## src/rtl/lfsr_tick_stepper.sv

```systemverilog
// Galois LFSR stepped by a divider enable pulse, with a one-deep valid/ready output
// register, seed loading, lock-up guard, period detection and a sticky overrun flag.
module lfsr_tick_stepper #(
   parameter int               WIDTH = 16,
   parameter logic [WIDTH-1:0] TAPS  = 16'hB400,
   parameter logic [WIDTH-1:0] SEED  = 16'hACE1
) (
   input  logic             clk,
   input  logic             rst_n,
   input  logic             tick_in,
   input  logic             start,
   input  logic             stop,
   input  logic             load,
   input  logic [WIDTH-1:0] seed_in,
   output logic [WIDTH-1:0] out_data,
   output logic             out_valid,
   input  logic             out_ready,
   output logic             period_done,
   output logic             overrun,
   output logic             running
);

   typedef enum logic {IDLE, RUN} fsm_t;

   fsm_t             fsm_reg, fsm_next;
   logic [WIDTH-1:0] state_reg;
   logic [WIDTH-1:0] ref_seed_reg;
   logic [WIDTH-1:0] count_reg;
   logic [WIDTH-1:0] out_data_reg;
   logic             out_valid_reg;
   logic             period_done_reg;
   logic             overrun_reg;

   logic             step;
   logic [WIDTH-1:0] seed_eff;
   logic [WIDTH-1:0] step_value;

   always_ff @(posedge clk) begin
      if (!rst_n) fsm_reg <= IDLE;
      else        fsm_reg <= fsm_next;
   end

   // stop dominates a coincident start
   always_comb begin
      fsm_next = fsm_reg;
      if (stop)       fsm_next = IDLE;
      else if (start) fsm_next = RUN;
   end

   assign running    = (fsm_reg == RUN);
   assign step       = running && tick_in && !load && !stop;
   assign seed_eff   = (seed_in == '0) ? SEED : seed_in;
   // an all-zero state would never leave zero, so it is replaced by SEED
   assign step_value = (state_reg == '0) ? SEED
                     : ((state_reg >> 1) ^ (state_reg[0] ? TAPS : '0));

   always_ff @(posedge clk) begin
      if (!rst_n) begin
         state_reg       <= SEED;
         ref_seed_reg    <= SEED;
         count_reg       <= '0;
         out_data_reg    <= '0;
         out_valid_reg   <= 1'b0;
         period_done_reg <= 1'b0;
         overrun_reg     <= 1'b0;
      end else begin
         period_done_reg <= 1'b0;
         if (load) begin
            state_reg     <= seed_eff;
            ref_seed_reg  <= seed_eff;
            count_reg     <= '0;
            overrun_reg   <= 1'b0;
            out_valid_reg <= 1'b0;
         end else if (step) begin
            state_reg <= step_value;
            if (step_value == ref_seed_reg) begin
               period_done_reg <= 1'b1;
               count_reg       <= '0;
            end else if (count_reg != '1) begin
               count_reg <= count_reg + WIDTH'(1);
            end
            // the held word is only replaced once it has been (or is being) consumed
            if (out_valid_reg && !out_ready) begin
               overrun_reg <= 1'b1;
            end else begin
               out_data_reg  <= step_value;
               out_valid_reg <= 1'b1;
            end
         end else if (out_valid_reg && out_ready) begin
            out_valid_reg <= 1'b0;
         end
      end
   end

   assign out_data    = out_data_reg;
   assign out_valid   = out_valid_reg;
   assign period_done = period_done_reg;
   assign overrun     = overrun_reg;

endmodule

```

## config.mk

```make
export PLATFORM = ihp-sg13g2
export DESIGN_NAME = lfsr_tick_stepper
export DESIGN_NICKNAME = d
export VERILOG_FILES = /design/src/rtl/lfsr_tick_stepper.sv
export SDC_FILE = /design/constraint.sdc
export NUM_CORES = 1
export LEC_CHECK = 0
export BUFFER_PORTS_ARGS = -buffer_cell sg13g2_buf_2
export CAP_MARGIN = 0
export CORE_ASPECT_RATIO = 1.1
export CORE_MARGIN = 20
export CORE_UTILIZATION = 57
export DETAILED_ROUTE_END_ITERATION = 10
export PLACE_DENSITY = 0.81
export SETUP_SLACK_MARGIN = 0.3
export SLEW_MARGIN = 20
export SYNTH_ARGS = -nofsm -noshare
export SYNTH_HDL_FRONTEND = slang
export SYNTH_SLANG_ARGS = --single-unit
```

## constraint.sdc

```tcl
create_clock -name clk -period 1.4 [get_ports clk]
set_clock_uncertainty 0.05 [all_clocks]
set_input_delay 0.14 -clock clk [delete_from_list [all_inputs] [get_ports clk]]
set_output_delay 0.14 -clock clk [all_outputs]
set_load 0.005 [all_outputs]
```

### After elaboration in Yosys (flattened, before gate mapping)

Cells that the tools add are included.

| storage, ports and cells | value |
|---|---|
| register bits | 52 |
| bits in latches | 0 |
| bits in writable memories | 0 |
| memory bits (read-only) | 0 |
| input port bits | 23 |
| output and inout bits | 20 |
| logic and storage cells | 41 |
| memories kept | 0 |

| cells by class | value |
|---|---|
| $add $sub $neg | 0 |
| multipliers | 0 |
| div/mod/pow operators | 0 |
| order comparisons | 0 |
| eq/ne operators | 2 |
| shifts and indexed selects | 0 |
| mux-type cells | 9 |
| bitwise logic cells | 5 |
| reductions and logical operators | 18 |

Operator list:

| cell | count |
|---|---|
| $mux W16 | 5 |
| $logic_not A16 Y1 | 2 |
| $eq A16 B16 Y1 | 1 |
| $xor A15 B16 Y16 | 1 |
| $logic_and A1 B1 Y1 | 5 |
| $mux W1 | 4 |
| $not A1 Y1 | 4 |
| $reduce_and A2 Y1 | 2 |
| $reduce_bool A2 Y1 | 2 |
| $reduce_or A2 Y1 | 2 |
| $logic_not A1 Y1 | 3 |
| $reduce_and A3 Y1 | 1 |
| $reduce_or A3 Y1 | 1 |
| $ne A2 B2 Y1 const B | 1 |

### Depth between registers and ports, before layout

Gate-level depths: netlist of run 1.

| logic depth | value |
|---|---|
| depth in word-level cells | 5 |
| gate-level depth with buffers | 7 |
| depth with buffers taken out | 5 |

### Worst setup path after synthesis of run 1

Ideal clock, no wire load.

| timing | value |
|---|---|
| path kind | flip-flop to flip-flop |
| start point | register state_reg[0] |
| end point | register period_done_reg (netlist: period_done) |
| setup time | 0.135 ns |
| arrival time | 0.935 ns |
| required time | 1.215 ns |
| setup slack | 0.279 ns |
| cell stages (with the launch flop) | 7 |
| buffers on the path | 2 |
| period minus slack after synthesis | 1.121 ns |
| path through | dfrbpq_1 > buf_16 > nor4_2 > and4_2 > buf_8 > a221oi_1 > nor4_2 |

| between the ends | value |
|---|---|
| word-level cells in the longest chain between the ends | 5 |
| elaborated cells between the ends (all ways) | 6 |
| classes of those cells | eq/ne (1); mux (3); bitwise (1); reduce/logical (1) |

Ends and longest elaborated chain:

| item | line | RTL |
|---|---|---|
| from (decl) | 26 | `logic [WIDTH-1:0] state_reg;` |
| from (signal assigned) | 75 | `state_reg <= step_value;` |
| $mux W16 | 55 | `: ((state_reg >> 1) ^ (state_reg[0] ? TAPS : '0));` |
| $xor A15 B16 Y16 | 55 |  |
| $mux W16 (*) | 54 | `assign step_value = (state_reg == '0) ? SEED` |
| $eq A16 B16 Y1 (*) | 76 | `if (step_value == ref_seed_reg) begin` |
| $mux W1 (*) | 76 |  |
| to (signal assigned) | 64 | `period_done_reg <= 1'b0;` |
| to (signal assigned) | 67 | `period_done_reg <= 1'b0;` |
| to (signal assigned) | 77 | `period_done_reg <= 1'b1;` |
| to (decl) | 31 | `logic period_done_reg;` |

Mark *: on every way between the ends. The rest lies on a longest branch, timed or not.
A chain may end at the register's enable or synchronous reset.

### Worst setup path after layout of run 1

Ends and elaborated chain as after synthesis.

==> out/metrics.cfg, run 1 <==
[place]
gp_congestion=0.502
io_buffers=42
dp_hpwl_mm=7.34
pre_cts_ws_ns=0.175

[critical_path]
cp_max_fo=8
cp-end-kind=register
cp.arrival_ns=1.21
cp_slowest_cell=and4_2
cp_data_required_time_ns=1.47
crit_path_frequent_cell=nor4_2
cp_num_buf_inv=1
worst_path_largest_cell_delay_ns=0.27
timing_worst_setup_path_type=register to register
crit_chain=nor4_2 -> and4_2 -> buf_1 -> nor3_1 -> a21oi_1 -> nor4_2
path_delay_family=simple AND/OR/NAND/NOR gates
worst_setup_path_start_kind=register

[synthesis]
syn_inst=305
muxShareOfSynthArea_pct=2.17
synth_compound_area_share_pct=13.1
synth.distinct_cells=31
synth_area_sq_um=5030
yosys.area_share.simple_pct=23.7
synth_comb_area_leader=simple AND/OR/NAND/NOR gates
yosysSeqAreaShare_pct=50.7
synth-xor-area-share_pct=4.33
avgSynthCellArea_sq_um=16.5
synth_warnings=1
synth-seq-cells=52

[sta]
tightest_slew_ns=0.184
drv_fanout=0
finalSetupViolCount=0
finalCriticalPeriod_ns=1.14
hold_viol=0
setup_ws_ns=0.259
finalSetupTns_ns=0
drv_slew=0
slew_headroom_pct=92.6
whs_ns=0.0393
timing.fmax_ghz=0.876
period_share_pct=81.5
rsz0062_at_grt=yes

[detailed_routing]
initialDrtViolationCount=161
vias=2475
vias_per_cell=5.59
dr_wl_metal3_mm=4.36
wl_per_cell_um=21.6
dr_wl_metal4_um=388
metal2_length_mm=4.81
wl_mm=9.57
first_pass_iters=4
ant_nets=0
route.detailed.drc=0

[final_layout]
insertedDiodeCount=0
syn2layout_area_growth_pct=25.1
n_fill_cell=382
final_common_cell=tiehi
utilization_pct=74.5
final_cell_mix=tiehi (52), buf_2 (50), dfrbpq_1 (39), buf_1 (36), a21oi_1 (35)
final_nets=464
regArea_sq_um=2570
multi_input_area_sq_um=2230
layout-drive-gt1-share_pct=21.0

[power]
vdd_drop_max_mv=3.45
power_density_nw_per_um2=456
p_leak_nw=170

[clock_tree]
clkLatencyLatePin_ns=0.23
cts.clk_slew.worst_paths_ns=0.05
cts_root_buf=buf_4
clockBufferDepth=2
h-tree-depth=3
cts_buffers=9
cts_tree=done
clock-sinks=52

[floorplan]
core_area_sq_um=8440
die_area_sq_um=17900
die_h_um=139
core.rowCount=25
initial_core_util_pct=59.6
die_w_um=130
io_pins=43
taps=0

[global_routing]
grt_overflow_total=0
grt_pass1_wl_mm=14.9
antenna_found_initial=0
grt_pass1_vias=2505
grt_max_degree=9
grt_use_total_pct=7.40

[min_path]
hp-class=primary input to register

[job]
maxCapViolations=0

[outcome]
status=complete, no violations

-- per-layer routing --
layer | up-vias | share of wire [%] | track usage, %
Metal3 | 67 | 46 | 12.3
Metal5 | - | 0 | 0
Metal1 | 1311 | - | -
Metal2 | 1097 | 50 | 17.4
Metal4 | 0 | 4.1 | 0.333
-- path summary, 6_finish.rpt --
kind	from	endpoint	slack, ns	depth (start not counted)
max reg2reg	state_reg[0]$_SDFFE_PN1P_	period_done$_SDFF_PP0_	0.26	6
min	rst_n	out_data[12]$_SDFFE_PN0P_	0.04	2
max	state_reg[0]$_SDFFE_PN1P_	period_done$_SDFF_PP0_	0.26	6
min reg2reg	out_data[0]$_SDFFE_PN0P_	out_data[0]$_SDFFE_PN0P_	0.25	2
-- logic make-up (layout without fill, tap and decap cells) --
kind of cell	after synthesis	after routing
other	1	52
and+or+nand+nor	128	128
buffers and inverters	32	119
xor gates and xnor gates	15	15
DFF	52	52
AOI/OAI and AO/OA	71	71
muxes	6	6
-- layout make-up --
cell class                      instances  area share [%]
Sequential cell                        52            40.9
Tie cell                               52            6.00
Clock inverter                          4           0.346
Inverter                               11           0.952
Clock buffer                            9            2.08
Multi-Input combinational cell        220            35.4
Timing Repair Buffer                   95            14.3
-- synth_stat cells (all sizes together) --
cell,instances,area share [%]
dfrbpq,52,51
a21oi,37,6.7
nand2b,33,6.0
nor2,33,4.8
o21ai,27,4.9
buf,21,4.7
nand2,17,2.5
inv,11,1.2
nor4,11,3.2
xor2,8,2.3
xnor2,7,2.0
a22oi,6,1.3
and2,6,1.1
mux2,6,2.2
nand3,6,1.1
nand4,6,1.3
nor3,5,1.0
nor2b,3,0.54
or4,3,0.87
and4,2,0.61
nand3b,2,0.51
a221oi,1,0.29
or3,1,0.25
tiehi,1,0.14
-- metrics by stage --
step           area [sq um]  power, mW  cells
2_1_floorplan          5400       2.23    356
3_3_place_gp           5830       2.29    416
3_5_place_dp           5830       2.30    416
4_1_cts                6130       2.87    439
5_1_grt                6290       2.97    443
6_report               6290       2.87    443
-- report_power, final --
| part | switching [mW] | total, mW | internal (mW) |
|---|---|---|---|
| Sequential | 0.0345 | 2.06 | 2.03 |
| Combinational | 0.135 | 0.245 | 0.109 |
| Clock | 0.312 | 0.557 | 0.245 |
-- what timing repair did --
action / 4_1_cts / 5_1_grt
hold buffers: 1 / 0
endpoints found under the hold margin: 1 / 0
endpoints found under the setup margin: 33 / 32
pin swaps: 10 / 13
gates resized for setup: 18 / 23
setup buffers: 9 / 4
No activity file was read; power rests on OpenSTA's default activity.
==> inputs of run 2 (changes only) <==
- CORE_UTILIZATION: 57 -> 52
- PLACE_DENSITY: 0.81 -> 0.78
- clock period: 1.4 -> 1 ns (I/O delays scaled with it)
==> run 2 against run 1 <==
The run now ends with negative setup slack unresolved. Core utilization grew 5.8 points. First-iteration DRC count grew 37%. Fmax shrank 5.2%. Via count grew 15%. Sequential power grew 40%. Combinational power grew 95%. Die area grew 6.7%. Critical endpoint is now state_reg[13]$_SDFFE_PN1P_. Largest cell class unchanged. Largest power group unchanged.
==> out/metrics.cfg, run 2 (same netlist as run 1, synthesis figures left out) <==
[outcome]
status=complete, but fails checks
violations=negative setup slack

[detailed_routing]
route.detailed.drc=0
dr_wl_metal4_um=778
wl_per_cell_um=23.6
first_pass_iters=5
top_layer_used=Metal5
vias_per_cell=5.64
metal2_length_mm=6.15
vias=2854
initialDrtViolationCount=221
dr_wl_metal3_mm=4.96
wl_mm=11.9
ant_nets=0

[final_layout]
final_nets=525
insertedDiodeCount=0
final_cell_mix=buf_1 (84), tiehi (52), buf_2 (46), dfrbpq_1 (40), nand2b_1 (32)
utilization_pct=80.3
layout-drive-gt1-share_pct=26.3
syn2layout_area_growth_pct=46.2
n_fill_cell=339
final_common_cell=buf_1

[clock_tree]
cts_root_buf=buf_4
clockBufferDepth=2
cts_buffers=9
cts_tree=done
clock-sinks=52
clkLatencyLatePin_ns=0.24
h-tree-depth=3
cts.clk_slew.worst_paths_ns=0.06

[sta]
whs_ns=0.0424
tightest_slew_ns=0.204
drv_fanout=0
drv_slew=0
setup_ws_ns=-0.203
period_share_pct=120
rsz0062_at_grt=yes
finalSetupViolCount=34
hold_viol=0
timing.fmax_ghz=0.831
finalCriticalPeriod_ns=1.20
slew_headroom_pct=91.9

[power]
power_density_nw_per_um2=569
p_leak_nw=176
vdd_drop_max_mv=4.65

[critical_path]
cp_max_fo=7
reg2reg_depth=6
cp_data_required_time_ns=1.06
reg2reg_slack_ns=-0.20
worst_setup_path_start_kind=register
crit_start=state_reg[9]$_SDFFE_PN0P_
endpoint=state_reg[13]$_SDFFE_PN1P_
r2r-end=state_reg[13]$_SDFFE_PN1P_
timing_worst_setup_path_type=register to register
cp.arrival_ns=1.26
cp-end-kind=register
r2r_start=state_reg[9]$_SDFFE_PN0P_

[global_routing]
grt_overflow_total=0
grt_use_total_pct=8.05
grt_pass1_vias=2790
grt_max_degree=9
grt_pass1_wl_mm=16.9
antenna_found_initial=0

[floorplan]
die_area_sq_um=19100
taps=0
core.rowCount=26
die_h_um=143
die_w_um=134
initial_core_util_pct=54.9
io_pins=43
core_area_sq_um=9150

[min_path]
hp-class=primary input to register

[place]
dp_hpwl_mm=8.03
pre_cts_ws_ns=-0.123
io_buffers=42
gp_congestion=0.529

[job]
maxCapViolations=0

-- run 2: area by class of cell --
class / instances / area [sq um] / share of cell area (%)
inverters: 11 / 59.9 / 0.815
multi-input cells: 220 / 2370 / 32.3
repair buffers: 156 / 1810 / 24.6
clock buffers: 11 / 145 / 1.97
flip-flops and latches: 52 / 2570 / 35.0
tie cells: 52 / 377 / 5.13
clock inverters: 4 / 21.8 / 0.296
-- run 2: critical path, cell delays in order, from the launching register on --
cell	delay (ns)
dfrbpq_2	0.22
nor4_2	0.17
and4_2	0.29
buf_1	0.12
nor3_2	0.05
or3_1	0.14
nand3_1	0.04
-- run 2: worst min path at each step --
stage                from                   endpoint  slack [ns]  depth (start not counted)
4_1_cts        seed_in[6]  state_reg[6]$_SDFFE_PN1P_        0.04                          3
3_3_place_gp         stop       running$_SDFFE_PP0P_        0.18                          2
5_1_grt        seed_in[6]  state_reg[6]$_SDFFE_PN1P_        0.03                          3
3_5_place_dp         stop       running$_SDFFE_PP0P_        0.18                          2
6_report       seed_in[6]  state_reg[6]$_SDFFE_PN1P_        0.04                          3
2_1_floorplan        stop       running$_SDFFE_PP0P_        0.11                          1
-- run 2: metal layers --
metal,vias to the layer above,GRT usage (%)
Metal4,11,0.687
Metal1,1435,-
Metal3,138,12.1
Metal2,1270,20.7
Metal5,-,0
-- run 2: power breakdown --
group / internal, mW / total [mW] / switching [mW]
Combinational: 0.234 / 0.478 / 0.244
Sequential: 2.83 / 2.88 / 0.0478
Clock: 0.367 / 0.824 / 0.457
Total: 3.44 / 4.19 / 0.750
-- run 2: metrics by stage --
step	cell area, sq um	total power [mW]	cells	setup TNS [ns]
after CTS	6990	4.14	486	-1.76
after detailed placement	6360	3.28	459	-1.96
after floorplan	5560	3.13	356	-0.0496
after global routing	7350	4.31	506	-5.15
after global placement	6360	3.27	459	-1.32
final	7350	4.19	506	-3.48
-- run 2: repair_timing --
action | CTS | global route
setup buffers | 10 | 20
endpoints found under the setup margin | 43 | 55
gates resized for setup | 41 | 26
pin swaps | 29 | 18
hold buffers | 2 | 0
hold endpoints to repair | 1 | 0
==> inputs of run 3 (changes only) <==
- CORE_UTILIZATION: 52 -> 45
- PLACE_DENSITY: 0.78 -> 0.67
==> run 3 against run 2 <==
The flow still finishes with violations (negative setup slack). Non-clock buffer count is 6 lower. Register-to-register slack improved by 0.03 ns. Core utilization fell by 12 points. Sequential cell count stayed put. Global-route usage down 0.96 points. Worst setup slack gained 0.032 ns. Via count down 8.0%. Largest cell class unchanged.
==> out/metrics.cfg, run 3 (same netlist as run 1, synthesis figures left out) <==
[sta]
slew_headroom_pct=92.2
whs_ns=0.0486
finalSetupTns_ns=-2.53
drv_slew=0
period_share_pct=117
tightest_slew_ns=0.195
rsz0062_at_grt=yes
timing.fmax_ghz=0.854
finalCriticalPeriod_ns=1.17
setup_ws_ns=-0.171
hold_viol=0
finalSetupViolCount=28
drv_fanout=0

[critical_path]
cp_slowest_cell=nand4_1
worst_setup_path_start_kind=register
cp_data_required_time_ns=1.05
cp_num_buf_inv=1
timing_worst_setup_path_type=register to register
worst_path_largest_cell_delay_ns=0.22
cp_max_fo=3
path_delay_family=simple AND/OR/NAND/NOR gates
crit_path_frequent_cell=nor4_2
crit_chain=nor4_2 -> nand4_1 -> buf_1 -> nand3b_1 -> nand3_1 -> nor4_2
cp-end-kind=register
cp.arrival_ns=1.22

[final_layout]
final_common_cell=buf_1
insertedDiodeCount=0
utilization_pct=68.3
n_fill_cell=536
final_nets=519
final_cell_mix=buf_1 (77), tiehi (52), buf_2 (47), dfrbpq_1 (39), nand2b_1 (32)
layout-drive-gt1-share_pct=27.8
syn2layout_area_growth_pct=44.2
instances_no_fill=500

[power]
p_leak_nw=259
p_comb_share_pct=11.0
switchingPower_mw=0.723
p_int_mw=3.43
pwr-share-clk_pct=19.7
power.share.switching_pct=17.4
sequentialPowerShare_pct=69.4
power_density_nw_per_um2=572
vdd_drop_max_mv=10.2

[clock_tree]
cts.clk_slew.worst_paths_ns=0.05
clock-sinks=52
clockBufferDepth=2
clkLatencyLatePin_ns=0.23
cts_tree=done
cts_buffers=9
h-tree-depth=3
cts_root_buf=buf_4

[detailed_routing]
wl_per_cell_um=21.7
initialDrtViolationCount=113
vias=2625
dr_wl_metal4_um=339
route.detailed.drc=0
ant_nets=0
vias_per_cell=5.25
wl_mm=10.8
first_pass_iters=4
dr_wl_metal3_mm=4.66
metal2_length_mm=5.75

[floorplan]
initial_core_util_pct=47.4
die_h_um=151
core.rowCount=28
io_pins=43
die_w_um=141
die_area_sq_um=21200
core_area_sq_um=10600
taps=0

[outcome]
status=complete, but fails checks
violations=negative setup slack

[global_routing]
grt_use_total_pct=7.09
grt_pass1_wl_mm=16.8
grt_overflow_total=0
grt_use_metal2_pct=18.1
grt_max_degree=9
antenna_found_initial=0
grt_pass1_vias=2769
gr-max-usage-layer=Metal2
grtUsagemetal3_pct=11.2
globalRoutemetal4Util_pct=0

[place]
dp_hpwl_mm=8.10
io_buffers=42
gp_congestion=0.510
dp.cells=459

[job]
maxCapViolations=0

[min_path]
hp-class=primary input to register

run 3: changes by cell type in the layout (fill, tap and decap cells not counted), sizes merged:
cell / delta
buf: -8
dlygate4sd3: +2
run 3: worst paths after layout:
kind                                   start                         to  slack (ns)  cells past startpoint
hold reg to reg    out_data[15]$_SDFFE_PN0P_  out_data[15]$_SDFFE_PN0P_        0.26                      2
setup reg to reg  state_reg[11]$_SDFFE_PN1P_     period_done$_SDFF_PP0_       -0.17                      6
setup / recovery  state_reg[11]$_SDFFE_PN1P_     period_done$_SDFF_PP0_       -0.17                      6
hold / removal                     out_ready     out_valid$_SDFFE_PP0P_        0.05                      3
run 3: per-stage QoR:
step           area, sq um  setup slack, ns  power, mW
6_report              7250           -0.171       4.15
5_1_grt               7250           -0.236       4.30
4_1_cts               6990           -0.129       4.15
3_5_place_dp          6410           -0.138       3.30
3_3_place_gp          6410           -0.113       3.29
2_1_floorplan         5560          -0.0496       3.13
run 3: power groups by stage:
| stage | clock network [mW] | logic (mW) | registers, mW |
|---|---|---|---|
| 2_1_floorplan | 0 | 0.225 | 2.91 |
| 3_3_place_gp | 0 | 0.377 | 2.91 |
| 3_5_place_dp | 0 | 0.384 | 2.91 |
| 4_1_cts | 0.846 | 0.426 | 2.87 |
| 5_1_grt | 0.921 | 0.499 | 2.88 |
| 6_report | 0.816 | 0.456 | 2.88 |
run 3: layer usage:
layer | vias up | part of all wire, %
Metal5 | - | 0.66
Metal4 | 5 | 3.1
Metal3 | 49 | 43
Metal2 | 1150 | 53
Metal1 | 1421 | -
run 3: area by class of cell:
cell class,count,area (sq um),area share (%)
tie,52,377,5.20
multi-input combinational,220,2400,33.1
clock inverter,4,21.8,0.300
inverter,11,59.9,0.826
sequential,52,2570,35.5
timing repair buffer,150,1680,23.1
clock buffer,11,145,2.00
run 3: worst reg2reg max path, stage delays in order (launching register included):
cell and delay [ns]:
dfrbpq_1 0.20, nor4_2 0.16, nand4_1 0.22, buf_1 0.12, nand3b_1 0.05, nand3_1 0.11
nor4_2 0.14
run 3: timing repair:
| action | CTS | global route |
|---|---|---|
| resized for setup | 34 | 26 |
| gates cloned | 0 | 0 |
| endpoints found under the hold margin | 2 | 1 |
| pin swaps | 27 | 14 |
| setup endpoints to repair | 44 | 55 |
| hold buffers | 3 | 1 |
| setup buffers | 10 | 12 |
